<file path="config.mk">
export PLATFORM = ihp-sg13g2
export DESIGN_NAME = fetch_queue
export DESIGN_NICKNAME = d
export VERILOG_FILES = /design/src/rtl/fetch_queue.sv
export SDC_FILE = /design/constraint.sdc
export NUM_CORES = 1
export LEC_CHECK = 0
export BUFFER_PORTS_ARGS = -buffer_cell sg13g2_buf_4
export CORE_MARGIN = 20
export CORE_UTILIZATION = 42
export CTS_CLUSTER_DIAMETER = 80
export DETAILED_ROUTE_END_ITERATION = 10
export GPL_ROUTABILITY_DRIVEN = 0
export MAX_ROUTING_LAYER = Metal4
export PLACE_DENSITY = 0.63
export SLEW_MARGIN = 20
export SYNTH_ARGS = -nofsm -noshare
export SYNTH_HDL_FRONTEND = slang
export SYNTH_SLANG_ARGS = --single-unit
</file>
<file path="constraint.sdc">
create_clock -name clk -period 1.55 [get_ports clk]
set_input_delay 0 -clock clk [delete_from_list [all_inputs] [get_ports clk]]
set_output_delay 0 -clock clk [all_outputs]
set_load 0.02 [all_outputs]
</file>
<file path="src/rtl/fetch_queue.sv">
// fetch_queue: instruction prefetch queue between instruction memory and IF/ID.
// Issues sequential word fetches over a req/ack interface and buffers up to
// DEPTH {instruction, PC+4} entries. The oldest entry is presented to IF/ID.
// A redirect flushes the queue and restarts fetching from redirect_pc. If a
// request is still outstanding at that point, the stale ack is drained first.
// Optional feature: define FETCHQ_STATS_EN to add the stat_drops/stat_empty
// saturating counters.
module fetch_queue #(
  parameter int          DEPTH    = 4,
  parameter logic [31:0] RESET_PC = 32'h0000_0000
) (
  input  logic        clk,
  input  logic        rst_async_n,
  output logic        imem_req,
  output logic [31:0] imem_addr,
  input  logic        imem_ack,
  input  logic [31:0] imem_rdata,
  input  logic        redirect,
  input  logic [31:0] redirect_pc,
  input  logic        deq_ready,
  output logic        inst_valid,
  output logic [31:0] inst_out,
  output logic [31:0] npc_out
`ifdef FETCHQ_STATS_EN
  ,
  output logic [15:0] stat_drops,
  output logic [15:0] stat_empty
`endif
);

  localparam int             PW      = $clog2(DEPTH);
  localparam int             CW      = PW + 1;
  localparam logic [CW-1:0]  DEPTH_C = CW'(DEPTH);

  // IDLE: queue full, no request. REQ: live fetch at fetch_pc.
  // DROP: draining a request that a redirect made stale.
  typedef enum logic [1:0] {IDLE, REQ, DROP} state_t;

  state_t        state, state_next;
  logic [31:0]   fetch_pc, fetch_pc_next;
  logic [31:0]   stale_addr, stale_addr_next;
  logic [PW-1:0] rd_ptr, wr_ptr;
  logic [CW-1:0] count, count_next;
  logic          enq, deq;

  logic [31:0]   mem_inst [DEPTH];
  logic [31:0]   mem_npc  [DEPTH];

  // Handshake decode and the occupancy after this edge.
  always_comb begin
    enq = (state == REQ) && imem_ack && !redirect;
    deq = inst_valid && deq_ready && !redirect;
    if (redirect) count_next = '0;
    else          count_next = count + CW'(enq) - CW'(deq);
  end

  // Next-state and fetch-address logic.
  always_comb begin
    // NOTE: every variable gets a default first so no path leaves one unassigned (which would infer a latch).
    state_next      = state;
    fetch_pc_next   = fetch_pc;
    stale_addr_next = stale_addr;
    unique case (state)
      IDLE: begin
        if (redirect) begin
          state_next    = REQ;
          fetch_pc_next = redirect_pc;
        end else if (count_next < DEPTH_C) begin
          state_next = REQ;
        end
      end
      REQ: begin
        if (redirect) begin
          fetch_pc_next = redirect_pc;
          if (!imem_ack) begin
            // Memory still owes us this word; keep presenting its address.
            state_next      = DROP;
            stale_addr_next = fetch_pc;
          end
        end else if (imem_ack) begin
          fetch_pc_next = fetch_pc + 32'd4;
          state_next    = (count_next < DEPTH_C) ? REQ : IDLE;
        end
      end
      DROP: begin
        if (redirect) fetch_pc_next = redirect_pc;
        if (imem_ack) state_next = REQ;
      end
      default: state_next = IDLE;
    endcase
  end

  // Control state, fetch PC and queue pointers.
  always_ff @(posedge clk or negedge rst_async_n) begin
    if (!rst_async_n) begin
      // NOTE: sequential state uses non-blocking assignments so every register samples pre-edge values.
      state      <= IDLE;
      fetch_pc   <= RESET_PC;
      stale_addr <= RESET_PC;
      count      <= '0;
      rd_ptr     <= '0;
      wr_ptr     <= '0;
    end else begin
      state      <= state_next;
      fetch_pc   <= fetch_pc_next;
      stale_addr <= stale_addr_next;
      count      <= count_next;
      if (redirect) begin
        rd_ptr <= wr_ptr;
      end else begin
        if (enq) wr_ptr <= wr_ptr + PW'(1);
        if (deq) rd_ptr <= rd_ptr + PW'(1);
      end
    end
  end

  // Entry storage.
  always_ff @(posedge clk) begin
    // NOTE: the storage array has no reset; empty-queue outputs are forced to zero instead.
    if (enq) begin
      mem_inst[wr_ptr] <= imem_rdata;
      mem_npc[wr_ptr]  <= fetch_pc + 32'd4;
    end
  end

  assign imem_req   = (state != IDLE);
  assign imem_addr  = (state == DROP) ? stale_addr : fetch_pc;
  assign inst_valid = (count != '0);
  assign inst_out   = inst_valid ? mem_inst[rd_ptr] : '0;
  assign npc_out    = inst_valid ? mem_npc[rd_ptr]  : '0;

`ifdef FETCHQ_STATS_EN
  logic ack_drop;
  assign ack_drop = imem_ack && (((state == REQ) && redirect) || (state == DROP));

  // Saturating counters of discarded acks and starved consumer cycles.
  always_ff @(posedge clk or negedge rst_async_n) begin
    if (!rst_async_n) begin
      stat_drops <= '0;
      stat_empty <= '0;
    end else begin
      if (ack_drop && (stat_drops != 16'hFFFF))
        stat_drops <= stat_drops + 16'd1;
      if (!inst_valid && deq_ready && (stat_empty != 16'hFFFF))
        stat_empty <= stat_empty + 16'd1;
    end
  end
`endif

endmodule
</file>
==> results.cfg, run 1 <==
[status]
status = complete, no violations

[synth]
postSynthRegisterBits = 329
yosys_most_used_dff = dfrbpq_1
share_of_synthesized_area_occupied_by_flip_flops_and_latches_pct = 55.0
post_synth_instance_area_sq_mm = 0.0293
synth_area_per_cell_sq_um = 21.9
synth.yosys.warnings = 1
yosys.cell_types.count = 37
postSynthCellCount = 1341

[placed_design]
placedCellCount = 1836
numPortBuffers = 166
place_area_sq_mm = 0.0340
dpl.hpwl_um = 44100

[sta]
timing_worst_slew_pin_value_ps = 462
maxClockFrequency_ghz = 0.689
timing.final.crit_share_pct = 93.6
grt_setup_unrepaired = yes
report.final.hold_viol_count = 0
finalMaxSlewViolations = 0
setup_viol_count_final = 0
relSlewSlack_pct = 81.6
clock-skew-final_ps = 7.20
finalCriticalPeriod_ps = 1450
fanout_violations = 0

[clock_network]
worst_skew_pair.late_latency_ps = 330
clk_transition_reported_paths_ps = 30
cts_num_sinks = 329
tritoncts = built
cts.path.max_buffers = 3
cts_htree_levels = 3
tritoncts.num_buffers = 51
clockRootBuffer = buf_8

[critical_path]
timing.critical_path.fanout_max = 8
critPathKind = reg -> reg
crit-reg2reg-capture = fetch_pc[19]
timing.reg2reg.worst_path_depth = 7
setup.worst_path.start = state[0]
cp_data_required_time_ps = 1730
r2r_slack_ps = 100
worst_path_arrival_time_ps = 1630
end_kind = flip-flop
start_kind = flip-flop
r2r-start = state[0]

[drt]
post-route-drc-count = 0
drt_first_pass_iters = 4
wirelength_um = 57600
viasPerCell = 5.84
drt_iter0_markers = 492
route.antenna.remaining_nets = 0
avgRoutedWirePerCell_um = 29.3
routed-via-count = 11500

[global_route]
overflow_left_after_global_routing = 0
all_layer_global_routing_usage_pct = 11.2
antenna_found_initial = 0
global_route_wire_length_before_repair_um = 89300
grt_pass1_vias = 12900
largest_net_degree_at_the_start_of_global_routing = 9

[die]
placement_rows = 69
die_height_um = 304
fp.dieArea_sq_mm = 0.0926
io_pins = 167
floorplan.die.width_um = 304
initial_utilization_pct = 42.6
core_area_sq_mm = 0.0689
tapcell.inserted = 0

[power]
cellPowerDensity_mw_per_mm2 = 925
switching_power_w = 0.00790
vdd_drop_max_v = 0.0151
power_frac_comb_pct = 26.6
swShare_pct = 22.7
leakagePower_nw = 2250
p_seq_share_pct = 51.9
pwr-share-clk_pct = 21.6
power_report.internal_total_w = 0.0268

[finish]
layoutNonFillerInstCount = 1970
design_area_sq_mm = 0.0376
layout.nets = 2032
drive_gt1_share_pct = 16.4
mostFrequentLayoutCells = dfrbpq_1, tiehi, mux2_1
synthToLayoutAreaGrowth_pct = 28.1
antenna_cells = 0
layout_commonest_cell = dfrbpq_1

[min_path]
hold_class = in -> async

[flow_run]
max_cap_violations = 0
[repair_timing]
action,4_1_cts,5_1_grt
pin swaps,2,7
gates resized for setup,1,15
endpoints found under the setup margin,7,123
endpoints found under the hold margin,167,0
setup buffers,2,5
hold buffers,67,0
[metal layers]
layer	vias to the layer above	routed length, um	global-route usage (%)	part of all wire, %
Metal3	99	26900	13.8	47
Metal1	6063	-	-	-
Metal4	0	582	0	1.0
Metal2	5344	30100	19.0	52
Metal5	-	0	-	0
[registers in the layout (all words and copies together) (netlist names)]
signal,cells
stale_addr,32
fetch_pc,32
wr_ptr,2
state,2
mem_inst,128
mem_npc,128
count,3
rd_ptr,2
[layout make-up]
type / count / area, sq um
Clock buffer: 57 / 2390
Fill cell: 3575 / 31300
Clock inverter: 3 / 23.6
Timing Repair Buffer: 445 / 5450
Tie cell: 256 / 1860
Sequential cell: 329 / 16100
Inverter: 22 / 120
Multi-Input combinational cell: 858 / 11600
[logic make-up (layout without fill, tap and decap cells)]
family,count (synthesis),in the layout,share of synthesized area (%)
AO/OA/AOI/OAI,210,210,6.77
multiplexers,256,256,20.2
flip-flops,329,329,55.0
buffers and inverters,153,527,5.52
other,1,256,0.0247
AND/OR/NAND/NOR,357,357,10.8
XOR/XNOR,35,35,1.73
[power groups by stage]
stage	combinational [W]	sequential, W	clock, W
5_1_grt	0.0101	0.0183	0.00785
3_3_place_gp	0.00911	0.0180	0
4_1_cts	0.00938	0.0180	0.00756
3_5_place_dp	0.00920	0.0181	0
2_1_floorplan	0.00660	0.0175	0
6_report	0.00923	0.0180	0.00749
[synthesized netlist by cell type, drive strengths merged (8+ instances only)]
cell	n	share of area, %
a22oi	16	0.59
nor2	95	2.4
mux2	192	12
o21ai	97	3.0
xor2	12	0.59
and2	73	2.3
nand2	88	2.2
inv	22	0.41
dfrbpq	329	55
xnor2	23	1.1
and3	8	0.35
mux4	64	8.3
nand4	19	0.71
buf	131	5.1
nand3	25	0.77
a21oi	85	2.6
nor3	9	0.33
nor4	13	0.78
[critical path, cell delays in order, from the launching register on]
cell,delay (ps)
dfrbpq_1,180
buf_1,140
nor2b_1,220
and2_2,250
buf_1,200
nor2_1,80
a21o_1,110
a22oi_1,110
[worst max-delay path by stage]
| stage | cells after the start | slack [ps] | endpoint |
|---|---|---|---|
| finish | 7 | 100 | fetch_pc[19] |
| global placement | 6 | 70 | mem_npc[3][18] |
| floorplan | 7 | 170 | fetch_pc[30] |
| global route | 6 | -5 | mem_npc[3][17] |
| CTS | 5 | 5 | inst_out[21] |
| detailed placement | 6 | -10 | mem_npc[1][25] |
[through the flow]
stage	power [W]	util, %	setup TNS, ps	hold slack [ps]	setup WS, ps
after CTS	0.0350	54.4	0	62.4	5.38
after global routing	0.0363	54.6	-8.54	72.6	-5.27
after floorplan	0.0241	-	0	97.0	167
final	0.0347	54.6	0	91.2	98.8
after detailed placement	0.0273	49.3	-11.9	190	-9.83
after global placement	0.0271	49.3	0	190	73.4
Power figures use the tool's default switching activity.
==> run 2, diff against run 1 <==
==> constraint.sdc (replaced) <==
create_clock -name clk -period 1.7 [get_ports clk]
set_input_delay 0 -clock clk [delete_from_list [all_inputs] [get_ports clk]]
set_output_delay 0 -clock clk [all_outputs]
set_load 0.02 [all_outputs]
==> results.cfg, run 2 (same netlist as run 1, synthesis figures left out) <==
[critical_path]
start_kind = flip-flop
crit_path_end = mem_npc[0][14]
setup.worst_path.start = fetch_pc[5]
critPathKind = reg -> reg
cp_num_buf_inv = 3
timing.reg2reg.worst_path_depth = 7
path_delay_family = simple AND/OR/NAND/NOR gates
worst_path_max_delay_cell = nor4_2
worst_path_arrival_time_ps = 1790
worst_path_largest_cell_delay_ps = 340
crit-reg2reg-capture = mem_npc[0][14]
timing.critical_path.mode_cell = buf_1
end_kind = flip-flop
path_cells = nand4_1, buf_2, buf_1, nor4_2, xnor2_1, buf_1, a21oi_1
timing.critical_path.fanout_max = 6
r2r-start = fetch_pc[5]
r2r_slack_ps = 110
crit_cells = 7
cp_data_required_time_ps = 1900

[placed_design]
numPortBuffers = 166
placedCellCount = 1820
place_area_sq_mm = 0.0337
place_ws_ps = 77.4
dpl.hpwl_um = 44200

[global_route]
grt_pass1_vias = 12500
all_layer_global_routing_usage_pct = 11.2
antenna_found_initial = 0
global_route_wire_length_before_repair_um = 89300
overflow_left_after_global_routing = 0
largest_net_degree_at_the_start_of_global_routing = 9

[drt]
viasPerCell = 5.90
drt_first_pass_iters = 5
avgRoutedWirePerCell_um = 29.7
wirelength_um = 58100
routed-via-count = 11500
drt_iter0_markers = 400
route.antenna.remaining_nets = 0
post-route-drc-count = 0

[finish]
layoutNonFillerInstCount = 1955
antenna_cells = 0
area_of_combinational_cells_with_multiple_inputs_sq_mm = 0.0116
layout_commonest_cell = dfrbpq_1
fillCellCount = 3575
largest_registers = mem_inst (128), mem_npc (128)
mostFrequentLayoutCells = dfrbpq_1, tiehi, mux2_1
synthToLayoutAreaGrowth_pct = 27.2
drive_gt1_share_pct = 14.9
layout.area.seq_sq_mm = 0.0161
design_area_sq_mm = 0.0373
layout.nets = 2015

[die]
die_height_um = 304
floorplan.die.width_um = 304
fp.dieArea_sq_mm = 0.0926
placement_rows = 69
tapcell.inserted = 0
initial_utilization_pct = 42.6
io_pins = 167
core_area_sq_mm = 0.0689

[status]
status = complete, no violations

[power]
totalPowerFinal_w = 0.0317
cellPowerDensity_mw_per_mm2 = 850
leakagePower_nw = 2270
vdd_drop_max_v = 0.0185

[flow_run]
max_cap_violations = 0

[sta]
clock-skew-final_ps = 16.8
report.final.hold_viol_count = 0
finalMaxSlewViolations = 0
hold_ws_ps = 244
relSlewSlack_pct = 82.3
finalCriticalPeriod_ps = 1590
setup_viol_count_final = 0
timing_worst_slew_pin_value_ps = 443
fanout_violations = 0
timing.final.crit_share_pct = 93.5
maxClockFrequency_ghz = 0.629
fin_ws_ps = 110

[clock_network]
cts_num_sinks = 329
tritoncts.num_buffers = 52
clk_transition_reported_paths_ps = 30
worst_skew_pair.late_latency_ps = 340
cts.path.max_buffers = 3
tritoncts = built
clockRootBuffer = buf_8
cts_htree_levels = 3

[min_path]
hold_class = in -> reg
==> run 2: cell types whose count changed in the layout (fill, tap and decap cells not counted), sizes merged <==
| cell | delta |
|---|---|
| inv | +1 |
| dlygate4sd3 | +2 |
| buf | -18 |
==> run 2: timing repair <==
item                                    4_1_cts  5_1_grt
hold buffers                                 69        0
endpoints found under the setup margin        0       29
setup buffers                                 0        3
gates resized for setup                       0        2
hold endpoints to repair                    170        0
==> run 2: worst min-delay path by stage <==
stage | start | endpoint | slack, ps | cells after the start
global route | redirect_pc[1] | fetch_pc[1] | 200 | 3
CTS | redirect_pc[0] | fetch_pc[0] | 210 | 3
detailed placement | redirect_pc[1] | fetch_pc[1] | 200 | 2
global placement | redirect_pc[15] | fetch_pc[15] | 190 | 3
finish | redirect_pc[15] | fetch_pc[15] | 240 | 4
floorplan | rst_async_n | count[0] | 100 | 0
==> run 2: layout make-up <==
cell class	instances	area share, %
clock buffer	59	6.59
sequential	329	43.2
multi-input combinational	858	31.1
timing repair buffer	427	13.7
inverter	22	0.321
tie	256	4.98
clock inverter	4	0.0730
==> run 2: power breakdown <==
part | switching [W] | internal [W] | total (W)
combinational | 0.00356 | 0.00466 | 0.00823
sequential | 0.00128 | 0.0152 | 0.0165
clock | 0.00238 | 0.00460 | 0.00699
total | 0.00723 | 0.0245 | 0.0317
==> run 2: worst reg2reg max path, stage by stage (launching register included) <==
cell and delay, ps:
dfrbpq_1 240, nand4_1 110, buf_2 120, buf_1 130
nor4_2 340, xnor2_1 250, buf_1 170, a21oi_1 90
==> run 2: metrics by stage <==
step	setup TNS (ps)	util [%]
floorplan	0	-
CTS	0	54.1
detailed placement	0	48.9
global route	-11.1	54.2
global placement	0	48.9
finish	0	54.2
==> run 2: routing by layer <==
layer | routed length (um) | up-vias | GRT usage [%]
Metal2 | 30600 | 5367 | 19.6
Metal3 | 26700 | 124 | 13.5
Metal5 | 0 | - | -
Metal4 | 768 | 0 | 0
Metal1 | - | 6045 | -
==> run 3, diff against run 2 <==
--- a/config.mk
+++ b/config.mk
@@ -6,7 +6,6 @@
 export NUM_CORES = 1
 export LEC_CHECK = 0
 export BUFFER_PORTS_ARGS = -buffer_cell sg13g2_buf_4
-export CORE_MARGIN = 20
 export CORE_UTILIZATION = 42
 export CTS_CLUSTER_DIAMETER = 80
 export DETAILED_ROUTE_END_ITERATION = 10
==> results.cfg, run 3 (same netlist as run 1, synthesis figures left out) <==
[status]
status = complete, no violations

[global_route]
all_layer_global_routing_usage_pct = 11.3
overflow_left_after_global_routing = 0
antenna_found_initial = 0
global_route_wire_length_before_repair_um = 87400
largest_net_degree_at_the_start_of_global_routing = 9
grt_pass1_vias = 12500

[critical_path]
timing.critical_path.fanout_max = 7
r2r_slack_ps = 130
start_kind = flip-flop
timing.reg2reg.worst_path_depth = 7
setup.worst_path.start = fetch_pc[4]
worst_path_arrival_time_ps = 1760
critPathKind = reg -> reg
end_kind = flip-flop
crit-reg2reg-capture = mem_npc[2][18]
cp_data_required_time_ps = 1880
r2r-start = fetch_pc[4]

[finish]
drive_gt1_share_pct = 15.1
layoutNonFillerInstCount = 1952
layout.nets = 2013
synthToLayoutAreaGrowth_pct = 27.4
largest_registers = mem_inst (128), mem_npc (128)
post-route-util_pct = 54.3
mostFrequentLayoutCells = dfrbpq_1, tiehi, mux2_1
layout_commonest_cell = dfrbpq_1
antenna_cells = 0

[drt]
viasPerCell = 5.85
drt_first_pass_iters = 5
wirelength_um = 56500
route.antenna.remaining_nets = 0
avgRoutedWirePerCell_um = 29.0
routed-via-count = 11400
drt_iter0_markers = 483
post-route-drc-count = 0

[sta]
maxClockFrequency_ghz = 0.635
timing.final.crit_share_pct = 92.6
grt_setup_unrepaired = yes
clock-skew-final_ps = 7.97
finalCriticalPeriod_ps = 1570
relSlewSlack_pct = 82.6
setup_viol_count_final = 0
report.final.hold_viol_count = 0
fanout_violations = 0
timing_worst_slew_pin_value_ps = 437
finalMaxSlewViolations = 0

[die]
floorplan.die.width_um = 299
io_pins = 167
tapcell.inserted = 0
fp.dieArea_sq_mm = 0.0896
core_area_sq_mm = 0.0689
initial_utilization_pct = 42.6
die_height_um = 299
placement_rows = 69

[power]
cellPowerDensity_mw_per_mm2 = 847
leakagePower_nw = 2270
vdd_drop_max_v = 0.00972

[clock_network]
tritoncts.num_buffers = 52
worst_skew_pair.late_latency_ps = 330
cts_num_sinks = 329
clockRootBuffer = buf_8
tritoncts = built
cts.path.max_buffers = 3
clk_transition_reported_paths_ps = 30
cts_htree_levels = 3

[placed_design]
dpl.hpwl_um = 43400
placedCellCount = 1815
numPortBuffers = 166

[min_path]
hold_class = in -> async

[flow_run]
max_cap_violations = 0
## run 3: cell count changes in the layout (fill, tap and decap cells not counted), sizes merged
cell,previous run,this run
inv,26,24
buf,417,416
## run 3: worst max path at each step
stage / endpoint / depth (start not counted)
global route: mem_inst[0][7] / 6
finish: mem_npc[2][18] / 7
detailed placement: mem_npc[3][18] / 6
CTS: npc_out[7] / 4
global placement: mem_npc[3][1] / 7
floorplan: fetch_pc[30] / 7
## run 3: what timing repair did
item / CTS / global route
setup buffers: 0 / 6
hold endpoints to repair: 166 / 0
hold buffers: 69 / 0
setup endpoints to repair: 0 / 22
resized for setup: 0 / 4
## run 3: worst max-delay path: stages, from the launching register on
cell and delay [ps]:
dfrbpq_1 240, nand4_1 130, buf_2 140, nor4_2 320, nand3_1 150, buf_2 120, xnor2_1 180, o21ai_1 150
## run 3: metrics by stage
stage          setup TNS (ps)  setup slack (ps)  area, sq um  power [W]  hold WS, ps
2_1_floorplan               0               317        31200     0.0220         97.0
3_3_place_gp                0               159        33700     0.0246          162
3_5_place_dp                0               114        33700     0.0247          164
4_1_cts                     0              28.4        37300     0.0319         42.0
5_1_grt                 -12.4             -9.17        37400     0.0331         42.2
6_report                    0               126        37400     0.0317         74.3
## run 3: where the power goes
| part | total, W | internal [W] | switching (W) |
|---|---|---|---|
| Combinational | 0.00821 | 0.00467 | 0.00353 |
| Clock | 0.00698 | 0.00464 | 0.00234 |
| Sequential | 0.0165 | 0.0152 | 0.00128 |
## run 3: final cells by class
cell class	count	area, sq um
fillers	3565	31500
flip-flops and latches	329	16100
multi-input cells	858	11600
repair buffers	425	5170
clock buffers	60	2480
tie cells	256	1860
inverters	22	120
clock inverters	2	12.7
## run 3: layer usage
metal   vias to the layer above  routed length [um]  global-route usage, %
Metal5                        -                   0                      -
Metal4                        0                 897                 0.0285
Metal3                      145               26600                   14.1
Metal2                     5249               29000                   19.2
Metal1                     6027                   -                      -
